This run uses the ASAP7 PDK with modified .lib files. The gates' delay, capacitance and power values were changed, so the results differ from those of the original ASAP7. The other PDK files (.lef, .gds, wire RC) are unchanged.

$ cat src/rtl/mini68k_movem_seq.sv
// MOVEM sequencer: walks a register mask, moving one register per bus transfer via the single RF port.
// Latency: 2 cycles + per register (SCAN + MEM wait + WB on loads); waits indefinitely on mem_ack.
module mini68k_movem_seq (
    input  logic        clk,
    input  logic        rst_n,
    input  logic        start,
    input  logic [15:0] mask,
    input  logic        dir,
    input  logic        predec,
    input  logic        size,
    input  logic [31:0] base_addr,
    output logic        busy,
    output logic        done,
    output logic [31:0] final_addr,
    output logic [2:0]  rf_sel,
    output logic        rf_is_addr,
    output logic        rf_we,
    output logic [31:0] rf_wdata,
    input  logic [31:0] rf_rdata,
    output logic        mem_req,
    output logic        mem_we,
    output logic [31:0] mem_addr,
    output logic [31:0] mem_wdata,
    input  logic        mem_ack,
    input  logic [31:0] mem_rdata
);

    typedef enum logic [2:0] {
        IDLE = 3'd0,
        SCAN = 3'd1,
        MEM  = 3'd2,
        WB   = 3'd3,
        DONE = 3'd4
    } state_t;

    state_t      state;
    logic [15:0] rem_mask;
    logic        dir_q;
    logic        pd_q;
    logic        size_q;
    logic [31:0] cur_addr;
    logic [3:0]  reg_idx;
    logic [31:0] load_data;
    logic [3:0]  low_idx;
    logic [31:0] step;

    // Priority encoder: lowest set bit of the remaining mask.
    always_comb begin
        low_idx = 4'd0;
        for (int i = 15; i >= 0; i--) begin
            if (rem_mask[i]) begin
                low_idx = 4'(i);
            end
        end
    end

    assign step = size_q ? 32'd4 : 32'd2;

    always_ff @(posedge clk or negedge rst_n) begin
        if (!rst_n) begin
            state     <= IDLE;
            rem_mask  <= '0;
            dir_q     <= 1'b0;
            pd_q      <= 1'b0;
            size_q    <= 1'b0;
            cur_addr  <= '0;
            reg_idx   <= '0;
            load_data <= '0;
            busy      <= 1'b0;
            done      <= 1'b0;
            mem_req   <= 1'b0;
            mem_we    <= 1'b0;
            rf_we     <= 1'b0;
        end else begin
            case (state)
                IDLE: begin
                    if (start) begin
                        rem_mask <= mask;
                        dir_q    <= dir;
                        pd_q     <= predec & ~dir;
                        size_q   <= size;
                        cur_addr <= base_addr;
                        busy     <= 1'b1;
                        state    <= SCAN;
                    end
                end
                SCAN: begin
                    if (rem_mask != 16'h0) begin
                        rem_mask <= rem_mask & ~(16'h1 << low_idx);
                        // Predecrement masks are bit-reversed: bit i names register 15-i.
                        reg_idx  <= pd_q ? (4'd15 - low_idx) : low_idx;
                        if (pd_q) begin
                            cur_addr <= cur_addr - step;
                        end
                        mem_req  <= 1'b1;
                        mem_we   <= ~dir_q;
                        state    <= MEM;
                    end else begin
                        done  <= 1'b1;
                        state <= DONE;
                    end
                end
                MEM: begin
                    if (mem_ack) begin
                        mem_req <= 1'b0;
                        mem_we  <= 1'b0;
                        if (dir_q) begin
                            load_data <= size_q ? mem_rdata
                                                : {{16{mem_rdata[15]}}, mem_rdata[15:0]};
                            rf_we     <= 1'b1;
                            state     <= WB;
                        end else begin
                            if (!pd_q) begin
                                cur_addr <= cur_addr + step;
                            end
                            state <= SCAN;
                        end
                    end
                end
                WB: begin
                    rf_we    <= 1'b0;
                    cur_addr <= cur_addr + step;
                    state    <= SCAN;
                end
                DONE: begin
                    done  <= 1'b0;
                    busy  <= 1'b0;
                    state <= IDLE;
                end
                default: begin
                    state <= IDLE;
                end
            endcase
        end
    end

    assign rf_sel     = reg_idx[2:0];
    assign rf_is_addr = reg_idx[3];
    assign rf_wdata   = load_data;
    assign final_addr = cur_addr;
    assign mem_addr   = cur_addr;
    // Store data comes straight from the combinational RF read; zero outside a store cycle.
    assign mem_wdata  = (mem_req && mem_we)
                        ? (size_q ? rf_rdata : {16'h0, rf_rdata[15:0]})
                        : 32'h0;

endmodule

$ cat config.mk
export PLATFORM = asap7
export DESIGN_NAME = mini68k_movem_seq
export DESIGN_NICKNAME = d
export VERILOG_FILES = /design/src/rtl/mini68k_movem_seq.sv
export SDC_FILE = /design/constraint.sdc
export NUM_CORES = 1
export LEC_CHECK = 0
export ABC_AREA = 1
export BC_NLDM_LIB_FILES = /design/modified/asap7sc7p5t_AO_RVT_FF_nldm_211120.lib /design/modified/asap7sc7p5t_INVBUF_RVT_FF_nldm_220122.lib /design/modified/asap7sc7p5t_OA_RVT_FF_nldm_211120.lib /design/modified/asap7sc7p5t_SIMPLE_RVT_FF_nldm_211120.lib /design/modified/asap7sc7p5t_SEQ_RVT_FF_nldm_220123.lib
export BUFFER_PORTS_ARGS = -buffer_cell BUFx2_ASAP7_75t_R
export CAP_MARGIN = 20
export CORE_MARGIN = 2.5
export CORE_UTILIZATION = 25
export CORNER = BC
export CTS_BUF_LIST = BUFx8_ASAP7_75t_R
export CTS_CLUSTER_SIZE = 30
export DETAILED_ROUTE_END_ITERATION = 8
export PLACE_DENSITY = 0.48
export SKIP_LAST_GASP = 1
export SLEW_MARGIN = 25
export SYNTH_ARGS = -nofsm -noshare
export SYNTH_HDL_FRONTEND = slang
export SYNTH_SLANG_ARGS = --single-unit
$ cat constraint.sdc
# times in ps, capacitances in fF
create_clock -name clk -period 330 [get_ports clk]
set_input_delay 82.5 -clock clk [delete_from_list [all_inputs] [get_ports clk]]
set_output_delay 82.5 -clock clk [all_outputs]
set_load 1 [all_outputs]
$ cat asap7_excerpts/config.mk
# Some lines of asap7/config.mk
# A value set with ?= is a default, which the design's own settings replace.
export DONT_USE_CELLS          = *x1p*_ASAP7* *xp*_ASAP7*
export DONT_USE_CELLS          += SDF* ICG*
export IO_PLACER_H             ?= M4
export IO_PLACER_V             ?= M5
export MIN_ROUTING_LAYER       ?= M2
export MIN_CLK_ROUTING_LAYER   ?= M4
export MAX_ROUTING_LAYER       ?= M7
$ cat asap7_excerpts/tech.lef
# Some lines of asap7/lef/asap7_tech_1x_201209.lef
LAYER M2
  TYPE ROUTING ;
  DIRECTION HORIZONTAL ;
  WIDTH 0.018 ;
  PITCH 0.045 0.036 ;
END M2
LAYER M3
  TYPE ROUTING ;
  DIRECTION VERTICAL ;
  PITCH 0.036 ;
  WIDTH 0.018 ;
END M3
LAYER M4
  TYPE ROUTING ;
  DIRECTION HORIZONTAL ;
  PITCH 0.048 ;
  WIDTH 0.024 ;
END M4
LAYER M5
  TYPE ROUTING ;
  DIRECTION VERTICAL ;
  PITCH 0.048 ;
  WIDTH 0.024 ;
END M5
LAYER M6
  TYPE ROUTING ;
  DIRECTION HORIZONTAL ;
  PITCH 0.064 ;
  WIDTH 0.032 ;
END M6
LAYER M7
  TYPE ROUTING ;
  DIRECTION VERTICAL ;
  PITCH 0.064 ;
  WIDTH 0.032 ;
  TYPE ROUTING ;
  DIRECTION VERTICAL ;
END M7
# Some lines of asap7/lef/asap7sc7p5t_28_R_1x_220121a.lef
SITE asap7sc7p5t
  CLASS CORE ;
  SIZE 0.054 BY 0.270 ;
END asap7sc7p5t
$ cat asap7_excerpts/setRC.tcl
# Some lines of asap7/setRC.tcl
# kohm/um and fF/um, for estimates until the routed wires are extracted.
set_layer_rc -layer M2 -resistance 4.62311E-02 -capacitance 1.84542E-01
set_layer_rc -layer M3 -resistance 3.63251E-02 -capacitance 1.53955E-01
set_layer_rc -layer M4 -resistance 2.03083E-02 -capacitance 1.89434E-01
set_layer_rc -layer M5 -resistance 1.93005E-02 -capacitance 1.71593E-01
set_layer_rc -layer M6 -resistance 1.18619E-02 -capacitance 1.76146E-01
set_layer_rc -layer M7 -resistance 1.25311E-02 -capacitance 1.47030E-01
set_wire_rc -signal -resistance 3.23151E-02 -capacitance 1.73323E-01
set_wire_rc -clock -resistance 5.13971E-02 -capacitance 1.44549E-01
$ cat asap7_excerpts/modified/cells.lib
/* Modified .lib (not the original ASAP7 values) */
/* An excerpt, not the whole library; the values are the modified ones that the flow read. It holds,
   for a selection of cell families, the type with the most instances after synthesis of the first
   run. It also covers part of the worst setup path after layout of the first run. Some of that
   path's arcs have their delay table, with only the index points near the path's slews and loads.
   Where several tables fit an arc's edges, the slowest sets its delay; tables that set no delay on
   this path are left out. The other tables are samples, cut to their first index points. All files
   have the units and conditions of the first. Other cells, attributes and tables are omitted. */
/* /design/modified/asap7sc7p5t_AO_RVT_FF_nldm_211120.lib (modified) */
library (asap7sc7p5t_AO_RVT_FF_nldm_211120) {
  delay_model : table_lookup;
  capacitive_load_unit (1,ff);
  leakage_power_unit : "1pW";
  time_unit : "1ps";
  voltage_unit : "1V";
  nom_voltage : 0.77;
  lu_table_template (delay_template_7x7_x1) {
    variable_1 : input_net_transition;
    variable_2 : total_output_net_capacitance;
  }
  power_lut_template (power_template_7x7_x1) {
    variable_1 : input_transition_time;
    variable_2 : total_output_net_capacitance;
  }
  cell (AO21x1_ASAP7_75t_R) {
    area : 0.08748;
    leakage_power () {
      value : 64.7919;
    }
    pin (Y) {
      direction : output;
      function : "(A1 * A2) + (B)";
      timing () {
        related_pin : "A1";
        timing_sense : positive_unate;
        timing_type : combinational;
        cell_fall (delay_template_7x7_x1) {
          index_1 ("5, 10");
          index_2 ("0.72, 1.44, 2.88");
          values ( \
            "9.55226, 11.0155, 13.5501", \
            "10.5522, 12.0146, 14.5525" \
          );
        }
      }
      internal_power () {
        related_pin : "B";
        when : "(!A1 * !A2)";
        rise_power (power_template_7x7_x1) {
          index_1 ("5, 10");
          index_2 ("0.72, 1.44, 2.88");
          values ( \
            "0.0996504, 0.104338, 0.108404", \
            "0.0948656, 0.0987232, 0.102931" \
          );
        }
      }
    }
    pin (A1) {
      direction : input;
      capacitance : 0.79361;
      rise_capacitance : 0.79361;
      fall_capacitance : 0.782844;
    }
    pin (A2) {
      direction : input;
      capacitance : 0.811741;
      rise_capacitance : 0.811741;
      fall_capacitance : 0.811521;
    }
    pin (B) {
      direction : input;
      capacitance : 0.812113;
      rise_capacitance : 0.802327;
      fall_capacitance : 0.812113;
    }
  }
}
/* /design/modified/asap7sc7p5t_INVBUF_RVT_FF_nldm_220122.lib (modified) */
library (asap7sc7p5t_INVBUF_RVT_FF_nldm_211120) {
  lu_table_template (delay_template_7x7_x1) {
    variable_1 : input_net_transition;
    variable_2 : total_output_net_capacitance;
  }
  cell (BUFx2_ASAP7_75t_R) {
    area : 0.0729;
    leakage_power () {
      value : 66.1037;
    }
    pin (Y) {
      direction : output;
      function : "A";
    }
    pin (A) {
      direction : input;
      capacitance : 0.582812;
      rise_capacitance : 0.582812;
      fall_capacitance : 0.582473;
    }
  }
  cell (BUFx3_ASAP7_75t_R) {
    area : 0.08748;
    pin (Y) {
      direction : output;
      function : "A";
      timing () {
        related_pin : "A";
        timing_sense : positive_unate;
        timing_type : combinational;
        cell_rise (delay_template_7x7_x1) {
          index_1 ("20, 40, 80");
          index_2 ("2.88, 5.76, 11.52, 23.04");
          values ( \
            "18.8946, 22.026, 27.7112, 38.8216", \
            "22.8188, 25.9853, 31.7703, 42.8314", \
            "27.9265, 31.1784, 36.9854, 48.1129" \
          );
        }
      }
    }
    pin (A) {
      direction : input;
      capacitance : 0.700448;
      rise_capacitance : 0.7003;
      fall_capacitance : 0.700448;
    }
  }
  cell (INVx1_ASAP7_75t_R) {
    area : 0.04374;
    leakage_power () {
      value : 50.2289;
    }
    pin (Y) {
      direction : output;
      function : "!A";
      timing () {
        related_pin : "A";
        timing_sense : negative_unate;
        timing_type : combinational;
        cell_rise (delay_template_7x7_x1) {
          index_1 ("5, 10, 20");
          index_2 ("0.72, 1.44");
          values ( \
            "5.19954, 7.1766", \
            "6.6792, 8.86013", \
            "8.7732, 11.6701" \
          );
        }
      }
    }
    pin (A) {
      direction : input;
      capacitance : 0.670042;
      rise_capacitance : 0.670004;
      fall_capacitance : 0.670042;
    }
  }
}
/* /design/modified/asap7sc7p5t_OA_RVT_FF_nldm_211120.lib (modified) */
library (asap7sc7p5t_OA_RVT_FF_nldm_211120) {
  lu_table_template (delay_template_7x7_x1) {
    variable_1 : input_net_transition;
    variable_2 : total_output_net_capacitance;
  }
  cell (OA21x2_ASAP7_75t_R) {
    area : 0.10206;
    leakage_power () {
      value : 89.9787;
    }
    pin (Y) {
      direction : output;
      function : "(A1 * B) + (A2 * B)";
    }
    pin (A1) {
      direction : input;
      capacitance : 0.568888;
      rise_capacitance : 0.56131;
      fall_capacitance : 0.568888;
    }
    pin (A2) {
      direction : input;
      capacitance : 0.596611;
      rise_capacitance : 0.596611;
      fall_capacitance : 0.596547;
    }
    pin (B) {
      direction : input;
      capacitance : 0.585415;
      rise_capacitance : 0.585415;
      fall_capacitance : 0.578912;
    }
  }
  cell (OAI21x1_ASAP7_75t_R) {
    area : 0.11664;
    pin (Y) {
      direction : output;
      function : "(!A1 * !A2) + (!B)";
      timing () {
        related_pin : "B";
        timing_sense : negative_unate;
        timing_type : combinational;
        when : "(!A1 * A2)";
        cell_fall (delay_template_7x7_x1) {
          index_1 ("5, 10");
          index_2 ("2.88, 5.76, 11.52");
          values ( \
            "10.1288, 15.5475, 26.2471", \
            "11.4369, 16.8924, 27.5978" \
          );
        }
      }
    }
    pin (A1) {
      direction : input;
      capacitance : 1.14007;
      rise_capacitance : 1.14007;
      fall_capacitance : 1.12693;
    }
    pin (A2) {
      direction : input;
      capacitance : 0.992606;
      rise_capacitance : 0.991401;
      fall_capacitance : 0.992606;
    }
    pin (B) {
      direction : input;
      capacitance : 1.26858;
      rise_capacitance : 1.26801;
      fall_capacitance : 1.26858;
    }
  }
}
/* /design/modified/asap7sc7p5t_SIMPLE_RVT_FF_nldm_211120.lib (modified) */
library (asap7sc7p5t_SIMPLE_RVT_FF_nldm_250407) {
  lu_table_template (delay_template_7x7) {
    variable_1 : input_net_transition;
    variable_2 : total_output_net_capacitance;
  }
  power_lut_template (power_template_7x7) {
    variable_1 : input_transition_time;
    variable_2 : total_output_net_capacitance;
  }
  cell (AND2x2_ASAP7_75t_R) {
    area : 0.08748;
    cell_leakage_power : 117.892;
    leakage_power () {
      value : 117.892;
    }
    pin (Y) {
      direction : output;
      function : "(A * B)";
      timing () {
        related_pin : "A";
        timing_sense : positive_unate;
        timing_type : combinational;
        cell_fall (delay_template_7x7) {
          index_1 ("5, 10, 20");
          index_2 ("2.88, 5.76");
          values ( \
            "14.4883, 17.7483", \
            "15.9342, 19.198", \
            "18.7621, 22.0295" \
          );
        }
      }
      internal_power () {
        related_pin : "B";
        rise_power (power_template_7x7) {
          index_1 ("5, 10");
          index_2 ("1.44, 2.88, 5.76");
          values ( \
            "0.652546, 0.674337, 0.69531", \
            "0.642678, 0.661726, 0.684822" \
          );
        }
      }
    }
    pin (A) {
      direction : input;
      capacitance : 0.639046;
      rise_capacitance : 0.639046;
      fall_capacitance : 0.626287;
    }
    pin (B) {
      direction : input;
      capacitance : 0.652022;
      rise_capacitance : 0.651037;
      fall_capacitance : 0.652022;
    }
  }
  cell (NAND2x1_ASAP7_75t_R) {
    area : 0.08748;
    cell_leakage_power : 95.6599;
    leakage_power () {
      value : 95.6599;
    }
    pin (Y) {
      direction : output;
      function : "(!A) + (!B)";
    }
    pin (A) {
      direction : input;
      capacitance : 1.23004;
      rise_capacitance : 1.23004;
      fall_capacitance : 1.19165;
    }
    pin (B) {
      direction : input;
      capacitance : 1.23183;
      rise_capacitance : 1.22999;
      fall_capacitance : 1.23183;
    }
  }
  cell (NAND3x2_ASAP7_75t_R) {
    area : 0.2916;
    pin (Y) {
      direction : output;
      function : "(!A) + (!B) + (!C)";
      timing () {
        related_pin : "A";
        timing_sense : negative_unate;
        timing_type : combinational;
        cell_rise (delay_template_7x7) {
          index_1 ("5, 10, 20");
          index_2 ("5.76, 11.52, 23.04, 46.08");
          values ( \
            "11.6369, 18.3329, 31.4734, 57.5886", \
            "12.9745, 19.7336, 32.939, 59.0859", \
            "15.7768, 22.5479, 35.8292, 62.0611" \
          );
        }
      }
    }
    pin (A) {
      direction : input;
      capacitance : 3.29585;
      rise_capacitance : 3.28429;
      fall_capacitance : 3.29585;
    }
    pin (B) {
      direction : input;
      capacitance : 3.21587;
      rise_capacitance : 3.21587;
      fall_capacitance : 3.11353;
    }
    pin (C) {
      direction : input;
      capacitance : 2.98372;
      rise_capacitance : 2.98372;
      fall_capacitance : 2.87283;
    }
  }
  cell (NOR2x1_ASAP7_75t_R) {
    area : 0.08748;
    cell_leakage_power : 68.8093;
    leakage_power () {
      value : 68.8093;
    }
    pin (Y) {
      direction : output;
      function : "(!A * !B)";
      timing () {
        related_pin : "A";
        timing_sense : negative_unate;
        timing_type : combinational;
        cell_rise (delay_template_7x7) {
          index_1 ("5, 10");
          index_2 ("0.72, 1.44");
          values ( \
            "8.58054, 10.9695", \
            "10.1218, 12.587" \
          );
        }
      }
    }
    pin (A) {
      direction : input;
      capacitance : 1.25286;
      rise_capacitance : 1.21066;
      fall_capacitance : 1.25286;
    }
    pin (B) {
      direction : input;
      capacitance : 1.26982;
      rise_capacitance : 1.26982;
      fall_capacitance : 1.26756;
    }
  }
  cell (OR2x2_ASAP7_75t_R) {
    area : 0.08748;
    cell_leakage_power : 105.731;
    leakage_power () {
      value : 105.731;
    }
    pin (Y) {
      direction : output;
      function : "(A) + (B)";
      timing () {
        related_pin : "A";
        timing_sense : positive_unate;
        timing_type : combinational;
        cell_rise (delay_template_7x7) {
          index_1 ("5, 10, 20");
          index_2 ("1.44, 2.88");
          values ( \
            "14.855, 17.3046", \
            "16.4782, 18.9213", \
            "19.5373, 21.9804" \
          );
        }
      }
    }
    pin (A) {
      direction : input;
      capacitance : 0.597084;
      rise_capacitance : 0.583971;
      fall_capacitance : 0.597084;
    }
    pin (B) {
      direction : input;
      capacitance : 0.594924;
      rise_capacitance : 0.594924;
      fall_capacitance : 0.59433;
    }
  }
  cell (TIEHIx1_ASAP7_75t_R) {
    area : 0.04374;
    cell_leakage_power : 1.27132;
    leakage_power () {
      value : 1.27132;
    }
    pin (H) {
      direction : output;
      function : "1";
    }
  }
  cell (XNOR2x1_ASAP7_75t_R) {
    area : 0.17496;
    pin (Y) {
      direction : output;
      function : "(A * B) + (!A * !B)";
      timing () {
        related_pin : "B";
        timing_sense : positive_unate;
        timing_type : combinational;
        when : "A";
        cell_fall (delay_template_7x7) {
          index_1 ("10, 20, 40, 80");
          index_2 ("1.44, 2.88");
          values ( \
            "17.0211, 20.3427", \
            "20.1361, 23.4592", \
            "24.6596, 28.0185", \
            "30.9542, 34.3903" \
          );
        }
      }
    }
    pin (A) {
      direction : input;
      capacitance : 1.84934;
      rise_capacitance : 1.80024;
      fall_capacitance : 1.84934;
    }
    pin (B) {
      direction : input;
      capacitance : 1.86916;
      rise_capacitance : 1.85345;
      fall_capacitance : 1.86916;
    }
  }
  cell (XOR2x2_ASAP7_75t_R) {
    area : 0.16038;
    cell_leakage_power : 178.224;
    leakage_power () {
      value : 178.224;
    }
    pin (Y) {
      direction : output;
      function : "(A * !B) + (!A * B)";
    }
    pin (A) {
      direction : input;
      capacitance : 1.09541;
      rise_capacitance : 1.01059;
      fall_capacitance : 1.09541;
    }
    pin (B) {
      direction : input;
      capacitance : 1.18991;
      rise_capacitance : 1.18991;
      fall_capacitance : 1.18272;
    }
  }
}
/* /design/modified/asap7sc7p5t_SEQ_RVT_FF_nldm_220123.lib (modified) */
library (asap7sc7p5t_SEQ_RVT_FF_nldm_220123) {
  lu_table_template (delay_template_7x7) {
    variable_1 : input_net_transition;
    variable_2 : total_output_net_capacitance;
  }
  power_lut_template (passive_power_template_7x1) {
    variable_1 : input_transition_time;
  }
  cell (DFFASRHQNx1_ASAP7_75t_R) {
    area : 0.37908;
    leakage_power () {
      value : 247.872;
    }
    pin (QN) {
      direction : output;
      function : "IQN";
      timing () {
        related_pin : "CLK";
        timing_sense : non_unate;
        timing_type : rising_edge;
        cell_rise (delay_template_7x7) {
          index_1 ("5, 10, 20");
          index_2 ("5.76, 11.52, 23.04");
          values ( \
            "41.4277, 53.6103, 76.3902", \
            "42.557, 54.767, 77.498", \
            "44.5629, 56.7683, 79.4997" \
          );
        }
      }
    }
    pin (CLK) {
      direction : input;
      capacitance : 0.659129;
      rise_capacitance : 0.659129;
      fall_capacitance : 0.658875;
      internal_power () {
        when : "(!D * !RESETN * !SETN * !QN)";
        rise_power (passive_power_template_7x1) {
          index_1 ("5, 10");
          values ( \
            "0.24753, 0.243948" \
          );
        }
      }
    }
    pin (D) {
      direction : input;
      capacitance : 0.816692;
      rise_capacitance : 0.816692;
      fall_capacitance : 0.812869;
    }
    pin (RESETN) {
      direction : input;
      capacitance : 1.05181;
      rise_capacitance : 1.05181;
      fall_capacitance : 1.0484;
    }
    pin (SETN) {
      direction : input;
      capacitance : 1.52544;
      rise_capacitance : 1.52236;
      fall_capacitance : 1.52544;
    }
    ff (IQN,IQNN) {
      clear : "!SETN";
      clocked_on : "CLK";
      next_state : "!D";
      preset : "!RESETN";
    }
  }
}
(results with the modified .lib)
Use of the excerpt's cells after synthesis of the first run.
Cells by type: AO21x1 (number 131, area 11.460 um^2); INVx1 (number 121, area 5.293 um^2); DFFASRHQNx1 (number 95, area 36.013 um^2); AND2x2 (number 83, area 7.261 um^2); NAND2x1 (number 73, area 6.386 um^2); BUFx2 (number 60, area 4.374 um^2); OA21x2 (number 53, area 5.409 um^2); XOR2x2 (number 31, area 4.972 um^2); OAI21x1 (number 31, area 3.616 um^2); NOR2x1 (number 25, area 2.187 um^2); OR2x2 (number 9, area 0.787 um^2); BUFx3 (number 4, area 0.350 um^2); XNOR2x1 (number 2, area 0.350 um^2); NAND3x2 (number 1, area 0.292 um^2); TIEHIx1 (number 1, area 0.044 um^2); other types (25) (number 186, area 22.512 um^2); total (number 906, area 111.304 um^2).

Worst setup path after layout of the first run, arc by arc. With extracted wires. A load is pins plus wire; the timer also models wire resistance, so a delay can differ from the table's value at that load.

Kind: register -> register. Clock arrival at the launching flip-flop: 50.3 ps.

Arcs: DFFASRHQNx1 (arc CLK -> QN, transitions rise -> rise, wire delay to the input 0.0 ps, slew at the input 19.0 ps, fanout 7, load 8.20 fF, arc delay 49.2 ps, output arrival 99.5 ps); INVx5 (arc A -> Y, transitions rise -> fall, wire delay to the input 0.9 ps, slew at the input 44.3 ps, fanout 4, load 6.02 fF, arc delay 11.8 ps, output arrival 112.2 ps); NAND3x2 (arc A -> Y, transitions fall -> rise, wire delay to the input 0.7 ps, slew at the input 16.1 ps, fanout 17, load 20.95 fF, arc delay 27.7 ps, output arrival 140.6 ps); BUFx3 (arc A -> Y, transitions rise -> rise, wire delay to the input 6.1 ps, slew at the input 72.2 ps, fanout 7, load 7.74 fF, arc delay 31.9 ps, output arrival 178.6 ps); XOR2x2 (arc A -> Y, transitions rise -> fall, wire delay to the input 0.7 ps, slew at the input 22.2 ps, fanout 4, load 3.95 fF, arc delay 29.4 ps, output arrival 208.7 ps); AND2x2 (arc A -> Y, transitions fall -> fall, wire delay to the input 0.3 ps, slew at the input 16.3 ps, fanout 3, load 2.98 fF, arc delay 17.8 ps, output arrival 226.7 ps); AO21x1 (arc A1 -> Y, transitions fall -> fall, wire delay to the input 0.2 ps, slew at the input 9.5 ps, fanout 1, load 0.70 fF, arc delay 10.4 ps, output arrival 237.3 ps); INVx1 (arc A -> Y, transitions fall -> rise, wire delay to the input 0.0 ps, slew at the input 4.7 ps, fanout 1, load 1.33 fF, arc delay 6.7 ps, output arrival 244.1 ps); OAI21x1 (arc B -> Y, transitions rise -> fall, wire delay to the input 0.1 ps, slew at the input 9.9 ps, fanout 4, load 4.88 fF, arc delay 14.9 ps, output arrival 259.0 ps); AOI21x1 (arc A2 -> Y, transitions fall -> rise, wire delay to the input 0.9 ps, slew at the input 25.2 ps, fanout 3, load 4.45 fF, arc delay 14.0 ps, output arrival 273.9 ps); OAI21x1 (arc A2 -> Y, transitions rise -> fall, wire delay to the input 1.5 ps, slew at the input 23.2 ps, fanout 5, load 7.01 fF, arc delay 20.3 ps, output arrival 295.7 ps); XNOR2x1 (arc B -> Y, transitions fall -> fall, wire delay to the input 0.6 ps, slew at the input 35.4 ps, fanout 1, load 1.86 fF, arc delay 24.5 ps, output arrival 320.8 ps); AOI21x1 (arc A2 -> Y, transitions fall -> rise, wire delay to the input 0.3 ps, slew at the input 19.0 ps, fanout 1, load 0.88 fF, arc delay 7.3 ps, output arrival 328.4 ps); AO21x2 (arc B -> Y, transitions rise -> rise, wire delay to the input 0.1 ps, slew at the input 14.3 ps, fanout 1, load 0.92 fF, arc delay 9.2 ps, output arrival 337.6 ps).

Arrival: 337.6 ps. Required time: 370.6 ps. Setup slack: 33.0 ps.

(results with the modified .lib)
==> impl_metrics.py, run 1 <==
metrics = {
    "run_status": {
        "status": "finished, final reports clean",
    },
    "cells_and_area": {
        "final_core_util": 0.314,
        "nets": 1331,
        "num_antenna_cells": 0,
        "area_delta_synth_final_pct": 23.4,
        "drive_above_1_share": 0.408,
    },
    "synth": {
        "synth_seq_area_share": 0.324,
        "synth_area_leader_cell": "DFFASRHQNx1",
        "async_flop_share": 1.00,
        "syn_area_per_cell_um2": 0.123,
        "synth_cells": 906,
        "yosysUniqueCellTypes": 40,
        "ys_top_cells_by_area": "DFFASRHQNx1 (32%), AO21x1 (10%), AND2x2 (6.5%)",
        "synth_top_area_share": 0.324,
        "synth_seq_cells": 95,
        "ys.flop_type": "DFFASRHQNx1",
        "yosysWarnings": 1,
        "syn_area_um2": 111,
    },
    "placed_design": {
        "place_hpwl_mm": 2.89,
        "gp_congestion": 0.547,
        "portBuffers": 255,
    },
    "clock_network": {
        "holdBufCountCts": 0,
        "clockRootBuffer": "BUFx8",
        "postCtsSetupRepairBufs": 0,
        "cts.repair.resized": 0,
        "cts_buffers": 9,
        "clk_pin_slew_worst_paths_ps": 21,
        "h-tree-depth": 3,
        "clk_path_buf_depth": 2,
        "cts_tree": "built",
        "clk_latency_ps": 51,
        "cts.sinks": 95,
    },
    "global_route": {
        "grt_overflow": 0,
        "grt_max_degree": 39,
        "grt_util_all_layers": 0.0617,
        "grt_pass1_wl_mm": 5.17,
        "first_global_vias": 8247,
    },
    "worst_setup_path": {
        "cp-end-kind": "flop",
        "critPathLaunchType": "flop",
        "setup.worst_path.class": "flop to flop",
        "reg2reg_depth": 13,
        "cp-startpoint": "state[0]",
        "regToRegEndpoint": "final_addr[22]",
        "reg2reg_slack_ps": 33,
        "crit_path_max_fanout": 17,
        "crit_end": "final_addr[22]",
        "crit_arrival_ps": 338,
        "required_ps": 371,
        "r2r_start": "state[0]",
    },
    "route": {
        "wirelength_mm": 3.55,
        "viasPerCell": 6.63,
        "firstDrtPassIters": 4,
        "route.m3.wl_mm": 1.44,
        "vias": 9084,
        "drc_errors": 0,
        "dr_wl_m4_um": 388,
        "drt_iter0_drc": 188,
        "m2_length_mm": 1.45,
        "top_layer": "M5",
        "ant_nets": 0,
        "avgRoutedWirePerCell_um": 2.59,
    },
    "floorplan": {
        "core_um2": 438,
        "rows": 77,
        "dieHeight_um": 26.1,
        "io_pins": 256,
        "start_util": 0.254,
        "dieArea_um2": 681,
        "die_w_um": 26.1,
    },
    "sta": {
        "whs_ps": 31.5,
        "finalSetupViolCount": 0,
        "slew_headroom": 0.490,
        "finalHoldViolations": 0,
        "timing.final.crit_share": 0.900,
        "skew_ps": 4.89,
        "rsz0062_at_grt": "no",
        "period_needed_ps": 297,
        "fmax_mhz": 3370,
        "finalMaxSlewViolations": 0,
        "finalSetupTns_ps": 0,
        "worst_pin_slew_ps": 163,
    },
    "worst_hold_path": {
        "worstHoldPathType": "flop to flop",
    },
    "flow_run": {
        "cap_violations": 0,
    },
}
## state kept, by name, indices dropped and copies added (netlist names)
register and flops:
pd_q 1, busy 1, mem_we 1, size_q 1, dir_q 1, rem_mask 16, rf_we 1, mem_req 1
rf_wdata 32, state 3, done 1, reg_idx 4, final_addr 32
## synthesized netlist by cell type, types with 9 or more instances
| cell type | number |
|---|---|
| AO21x1 | 131 |
| INVx1 | 121 |
| DFFASRHQNx1 | 95 |
| AND2x2 | 83 |
| NAND2x1 | 73 |
| AOI21x1 | 62 |
| BUFx2 | 60 |
| OA21x2 | 53 |
| AND3x1 | 49 |
| OAI21x1 | 31 |
| XOR2x2 | 31 |
| NOR2x1 | 25 |
| AO22x1 | 17 |
| AOI22x1 | 12 |
| OR2x2 | 9 |
| XNOR2x2 | 9 |
## kinds of logic after synthesis
group	synth area share
AO/OA/AOI/OAI	0.308
XOR/XNOR	0.0608
buffers and inverters	0.105
flip-flops	0.324
other	0.000393
AND/OR/NAND/NOR	0.203
## metal layers
metal,up-vias,global-route usage
M1,3463,-
M2,4982,0.138
M3,465,0.105
M4,174,0.0327
M5,0,0.0296
M6,0,0
M7,-,0
## per-stage QoR
| stage | area [µm²] | setup WS [ps] | cells |
|---|---|---|---|
| floorplan | 115 | 83.7 | 1000 |
| global placement | 134 | 39.9 | 1355 |
| detailed placement | 134 | 38.8 | 1355 |
| CTS | 137 | 34.6 | 1371 |
| global route | 137 | 22.9 | 1371 |
| finish | 137 | 33.0 | 1371 |
## cells in the final DEF (no fill, tap or decap), types with 2 or more instances in the layout
cell type / synthesis / layout
AOI22x1: 12 / 12
BUFx3: 4 / 13
AND2x2: 83 / 83
INVx5: 1 / 2
AO31x2: 2 / 2
AO21x1: 131 / 131
XNOR2x2: 9 / 9
OR2x2: 9 / 9
AO22x1: 17 / 17
NAND2x1: 73 / 73
AND3x1: 49 / 49
XOR2x2: 31 / 31
AO211x2: 3 / 3
TIEHIx1: 1 / 95
OAI21x1: 31 / 31
BUFx6f: 7 / 7
XNOR2x1: 2 / 2
AND2x4: 4 / 4
OA21x2: 53 / 53
BUFx2: 60 / 254
DFFASRHQNx1: 95 / 95
BUFx8: 0 / 9
OR4x1: 2 / 2
INVx2: 0 / 3
NOR2x1: 25 / 25
OA22x2: 5 / 5
INVx1: 121 / 120
AOI21x1: 62 / 62
## area by class of cell
type                       instances  area, µm²
inverter                         123       5.53
tie                               95       4.16
tap                              154       4.49
clock buffer                       9       1.57
clock inverter                     7       1.28
multi-input combinational        614       63.6
sequential                        95       36.0
timing repair buffer             274       20.7
fill                            2202        301
## worst max-delay path, cell delays in order, from the launching register on
cell and delay (ps):
DFFASRHQNx1 49, INVx5 12, NAND3x2 28, BUFx3 32
XOR2x2 29, AND2x2 18, AO21x1 10, INVx1 7
OAI21x1 15, AOI21x1 14, OAI21x1 20, XNOR2x1 24
AOI21x1 7, AO21x2 9
## worst min-delay path by stage
stage	startpoint	end	slack, ps	depth (start not counted)
2_1_floorplan	rem_mask[3]	rem_mask[3]	30	1
3_3_place_gp	rem_mask[9]	rem_mask[9]	31	1
3_5_place_dp	rem_mask[9]	rem_mask[9]	31	1
4_1_cts	rem_mask[9]	rem_mask[9]	31	1
5_1_grt	rem_mask[9]	rem_mask[9]	33	1
6_report	rem_mask[9]	rem_mask[9]	31	1
Power of run 1 is not shown: default switching activity piles up to over one toggle a cycle in this logic, so the estimate is an artifact.
==> inputs of run 2 (changes only) <==
--- a/config.mk
+++ b/config.mk
@@ -7,7 +7,6 @@
 export LEC_CHECK = 0
 export ABC_AREA = 1
 export BC_NLDM_LIB_FILES = /design/modified/asap7sc7p5t_AO_RVT_FF_nldm_211120.lib /design/modified/asap7sc7p5t_INVBUF_RVT_FF_nldm_220122.lib /design/modified/asap7sc7p5t_OA_RVT_FF_nldm_211120.lib /design/modified/asap7sc7p5t_SIMPLE_RVT_FF_nldm_211120.lib /design/modified/asap7sc7p5t_SEQ_RVT_FF_nldm_220123.lib
-export BUFFER_PORTS_ARGS = -buffer_cell BUFx2_ASAP7_75t_R
 export CAP_MARGIN = 20
 export CORE_MARGIN = 2.5
 export CORE_UTILIZATION = 25
@@ -15,7 +14,8 @@
 export CTS_BUF_LIST = BUFx8_ASAP7_75t_R
 export CTS_CLUSTER_SIZE = 30
 export DETAILED_ROUTE_END_ITERATION = 8
-export PLACE_DENSITY = 0.48
+export DONT_BUFFER_PORTS = 1
+export PLACE_DENSITY = 0.43
 export SKIP_LAST_GASP = 1
 export SLEW_MARGIN = 25
 export SYNTH_ARGS = -nofsm -noshare
(results with the modified .lib)
==> impl_metrics.py, run 2 (synthesized netlist as in run 1, its figures left out) <==
metrics = {
    "clock_network": {
        "clk_path_buf_depth": 2,
        "cts.sinks": 95,
        "cts.repair.resized": 0,
        "cts_tree": "built",
        "clockRootBuffer": "BUFx8",
        "clk_latency_ps": 52,
        "clk_pin_slew_worst_paths_ps": 20,
        "holdBufCountCts": 0,
        "postCtsSetupRepairBufs": 0,
        "h-tree-depth": 3,
        "cts_buffers": 9,
    },
    "sta": {
        "skew_ps": 4.49,
        "finalSetupViolCount": 0,
        "slew_headroom": 0.448,
        "setup_slack_ps": 45.6,
        "fmax_mhz": 3520,
        "period_needed_ps": 284,
        "timing.final.crit_share": 0.862,
        "finalHoldViolations": 0,
        "finalMaxSlewViolations": 0,
        "rsz0062_at_grt": "no",
        "worst_pin_slew_ps": 177,
        "finalSetupTns_ps": 0,
    },
    "global_route": {
        "grt_overflow": 0,
        "first_global_vias": 7289,
        "grt_pass1_wl_mm": 4.79,
        "grt_util_all_layers": 0.0585,
        "grt_max_degree": 96,
    },
    "route": {
        "vias": 8044,
        "dr_wl_m4_um": 453,
        "drc_errors": 0,
        "viasPerCell": 7.22,
        "wirelength_mm": 3.40,
        "drt_iter0_drc": 103,
        "m2_length_mm": 1.35,
        "firstDrtPassIters": 4,
        "route.m3.wl_mm": 1.32,
        "avgRoutedWirePerCell_um": 3.05,
        "ant_nets": 0,
    },
    "cells_and_area": {
        "nFillCells": 2092,
        "seqCellArea_um2": 36.0,
        "area_delta_synth_final_pct": 7.05,
        "nets": 1074,
        "final_cell_mix": "AO21x1 (131), INVx1 (120), DFFASRHQNx1 (95), TIEHIx1 (95), AND2x2 (83)",
        "num_antenna_cells": 0,
        "multi_input_area_um2": 63.7,
        "drive_above_1_share": 0.251,
        "final_common_cell": "AO21x1",
        "fin_area_um2": 119,
    },
    "floorplan": {
        "rows": 77,
        "die_w_um": 26.1,
        "core_um2": 438,
        "dieHeight_um": 26.1,
        "io_pins": 256,
        "start_util": 0.254,
        "dieArea_um2": 681,
    },
    "worst_setup_path": {
        "required_ps": 371,
        "r2r_start": "state[0]",
        "cp-end-kind": "flop",
        "max_stage_delay_ps": 49,
        "reg2reg_slack_ps": 46,
        "crit_slowest_cell": "DFFASRHQNx1",
        "crit_arrival_ps": 325,
        "path_cells": "INVx5, NAND3x2, BUFx3, XOR2x2, AND2x2, AO21x1, INVx1, OAI21x1, AOI21x1, OAI21x1, XNOR2x1, AOI21x1, AO21x2",
        "cp-startpoint": "state[0]",
        "setup.worst_path.class": "flop to flop",
        "crit_end": "final_addr[22]",
        "reg2reg_depth": 13,
        "critPathLaunchType": "flop",
        "crit_path_max_fanout": 16,
        "regToRegEndpoint": "final_addr[22]",
    },
    "placed_design": {
        "place_area_um2": 116,
        "pre_cts_ws_ps": 48.5,
        "portBuffers": 0,
        "place_hpwl_mm": 2.67,
        "gp_congestion": 0.554,
    },
    "worst_hold_path": {
        "worstHoldPathType": "input pin to asynchronous set/reset pin",
    },
    "flow_run": {
        "cap_violations": 0,
    },
    "run_status": {
        "status": "finished, final reports clean",
    },
}
run 2: layer usage:
metal	vias up	part of all wire	track usage
M2	4448	0.40	0.128
M3	466	0.39	0.0968
M1	2949	-	-
M4	179	0.13	0.0382
M7	-	0	0
M5	2	0.080	0.0280
M6	0	0	0
run 2: worst min-delay path by stage:
stage	from	depth (start not counted)	endpoint	slack, ps
CTS	mask[6]	2	rem_mask[6]	25
finish	rst_n	0	rf_wdata[21]	18
global route	rst_n	0	rf_wdata[21]	12
detailed placement	rem_mask[9]	1	rem_mask[9]	31
floorplan	rem_mask[3]	1	rem_mask[3]	30
global placement	dir_q	1	dir_q	31
run 2: metrics by stage:
| step | hold slack (ps) | util | std cells |
|---|---|---|---|
| after global routing | 12.2 | 0.272 | 1114 |
| after global placement | 31.1 | 0.264 | 1097 |
| after floorplan | 29.5 | - | 1000 |
| after CTS | 24.7 | 0.271 | 1113 |
| after detailed placement | 31.0 | 0.264 | 1097 |
| final | 17.8 | 0.272 | 1114 |
run 2: layout make-up:
class / count / share of cell area
tie cells: 95 / 0.0349
repair buffers: 17 / 0.0179
clock buffers: 9 / 0.0132
clock inverters: 7 / 0.0133
well taps: 154 / 0.0377
flip-flops and latches: 95 / 0.302
inverters: 123 / 0.0464
multi-input cells: 614 / 0.534
run 2: critical path, delay by kind of cell (launching register included):
kind                      cells  cell delay, ps
DFF                           1              49
AOI/OAI and AO/OA             6              76
xor gates and xnor gates      2              61
and+or+nand+nor               2              29
buffers and inverters         3              51
Power of run 2 is left out for the same reason.
==> inputs of run 3 (changes only) <==
--- a/config.mk
+++ b/config.mk
@@ -9,13 +9,14 @@
 export BC_NLDM_LIB_FILES = /design/modified/asap7sc7p5t_AO_RVT_FF_nldm_211120.lib /design/modified/asap7sc7p5t_INVBUF_RVT_FF_nldm_220122.lib /design/modified/asap7sc7p5t_OA_RVT_FF_nldm_211120.lib /design/modified/asap7sc7p5t_SIMPLE_RVT_FF_nldm_211120.lib /design/modified/asap7sc7p5t_SEQ_RVT_FF_nldm_220123.lib
 export CAP_MARGIN = 20
 export CORE_MARGIN = 2.5
-export CORE_UTILIZATION = 25
+export CORE_UTILIZATION = 62
 export CORNER = BC
 export CTS_BUF_LIST = BUFx8_ASAP7_75t_R
 export CTS_CLUSTER_SIZE = 30
 export DETAILED_ROUTE_END_ITERATION = 8
 export DONT_BUFFER_PORTS = 1
-export PLACE_DENSITY = 0.43
+export HOLD_SLACK_MARGIN = 10.0
+export PLACE_DENSITY = 0.82
 export SKIP_LAST_GASP = 1
 export SLEW_MARGIN = 25
 export SYNTH_ARGS = -nofsm -noshare
==> constraint.sdc (replaced) <==
# times in ps, capacitances in fF
create_clock -name clk -period 300 [get_ports clk]
set_input_delay 75 -clock clk [delete_from_list [all_inputs] [get_ports clk]]
set_output_delay 75 -clock clk [all_outputs]
set_load 1 [all_outputs]
(results with the modified .lib)
==> impl_metrics.py, run 3 (synthesized netlist as in run 1, its figures left out) <==
metrics = {
    "floorplan": {
        "start_util": 0.644,
        "core_um2": 173,
        "rows": 48,
        "io_pins": 256,
        "die_w_um": 18.4,
        "dieArea_um2": 338,
        "dieHeight_um": 18.4,
    },
    "route": {
        "avgRoutedWirePerCell_um": 2.56,
        "viasPerCell": 7.63,
        "vias": 8057,
        "ant_nets": 0,
        "m2_length_um": 889,
        "dr_wl_m4_um": 472,
        "drc_errors": 0,
        "drt_iter0_drc": 181,
        "route.m3.wl_mm": 1.14,
        "firstDrtPassIters": 3,
        "wirelength_mm": 2.70,
    },
    "clock_network": {
        "h-tree-depth": 3,
        "clockRootBuffer": "BUFx8",
        "clk_pin_slew_worst_paths_ps": 22,
        "clk_latency_ps": 49,
        "cts_tree": "built",
        "cts.repair.resized": 0,
        "cts.sinks": 95,
        "postCtsSetupRepairBufs": 0,
        "cts_buffers": 9,
        "holdBufCountCts": 0,
        "clk_path_buf_depth": 2,
    },
    "worst_setup_path": {
        "setup.worst_path.class": "flop to flop",
        "crit_arrival_ps": 321,
        "path_cells": "INVx5, NAND3x2, XOR2x2, AND2x2, AO21x1, INVx1, OAI21x1, AOI21x1, OAI21x1, XNOR2x1, AOI21x1, AO21x2",
        "path_buf_inv": 2,
        "cp-end-kind": "flop",
        "max_stage_delay_ps": 49,
        "cp_top_family": "compound AO/OA/AOI/OAI gates",
        "required_ps": 338,
        "reg2reg_slack_ps": 17,
        "crit_path_max_fanout": 21,
        "crit_slowest_cell": "DFFASRHQNx1",
        "r2r_start": "state[0]",
        "cp-startpoint": "state[0]",
        "critPathLaunchType": "flop",
    },
    "global_route": {
        "grt_overflow": 0,
        "grt_pass1_wl_mm": 4.01,
        "first_global_vias": 7071,
        "grt_util_all_layers": 0.0924,
        "grt_max_degree": 96,
    },
    "cells_and_area": {
        "finalNonFillerCells": 1056,
        "final_common_cell": "AO21x1",
        "nFillCells": 952,
        "final_core_util": 0.677,
        "drive_above_1_share": 0.250,
        "area_delta_synth_final_pct": 5.13,
        "num_antenna_cells": 0,
        "nets": 1074,
        "final_cell_mix": "AO21x1 (131), INVx1 (120), DFFASRHQNx1 (95), TIEHIx1 (95), AND2x2 (83)",
    },
    "sta": {
        "slew_headroom": -0.113,
        "worst_pin_slew_ps": 356,
        "finalHoldViolations": 0,
        "period_needed_ps": 283,
        "finalSetupTns_ps": 0,
        "finalMaxSlewViolations": 33,
        "finalSetupViolCount": 0,
        "fmax_mhz": 3540,
        "timing.final.crit_share": 0.942,
        "skew_ps": 4.63,
        "rsz0062_at_grt": "no",
    },
    "placed_design": {
        "gp_congestion": 0.572,
        "dp_cells": 1040,
        "portBuffers": 0,
        "place_hpwl_mm": 2.17,
    },
    "run_status": {
        "failed_checks": "max-slew violations",
        "status": "finished with violations",
    },
    "flow_run": {
        "cap_violations": 0,
    },
    "worst_hold_path": {
        "worstHoldPathType": "input pin to asynchronous set/reset pin",
    },
}
## run 3: final timing paths
check,cells past startpoint,end
setup / recovery,12,final_addr[22]
hold / removal,0,final_addr[18]
setup reg to reg,12,final_addr[22]
hold reg to reg,1,rem_mask[9]
max in group asynchronous,0,rf_wdata[28]
min in group clk,1,pd_q
## run 3: layout make-up
| type | count | area, µm² | area share |
|---|---|---|---|
| Tap cell | 96 | 2.80 | 0.0239 |
| Clock buffer | 9 | 1.57 | 0.0135 |
| Sequential cell | 95 | 36.0 | 0.308 |
| Inverter | 123 | 5.53 | 0.0472 |
| Tie cell | 95 | 4.16 | 0.0355 |
| Multi-Input combinational cell | 614 | 63.6 | 0.544 |
| Timing Repair Buffer | 17 | 1.72 | 0.0147 |
| Clock inverter | 7 | 1.62 | 0.0138 |
## run 3: layer usage
layer  vias to the layer above  part of all wire  track usage
M7                           -                 0            0
M6                           0                 0            0
M5                           0             0.073       0.0398
M4                         177              0.17       0.0619
M3                         675              0.42        0.165
M2                        4255              0.33        0.190
M1                        2950                 -            -
## run 3: metrics by stage
stage                     area [µm²]  hold WS (ps)  setup WS (ps)
after floorplan                  115          29.5           53.7
after global placement           114          31.0           27.3
after detailed placement         114          30.8           24.3
after CTS                        117          16.6           21.1
after global routing             117          13.1           6.90
final                            117          15.4           17.3
Power of run 3 is left out for the same reason.
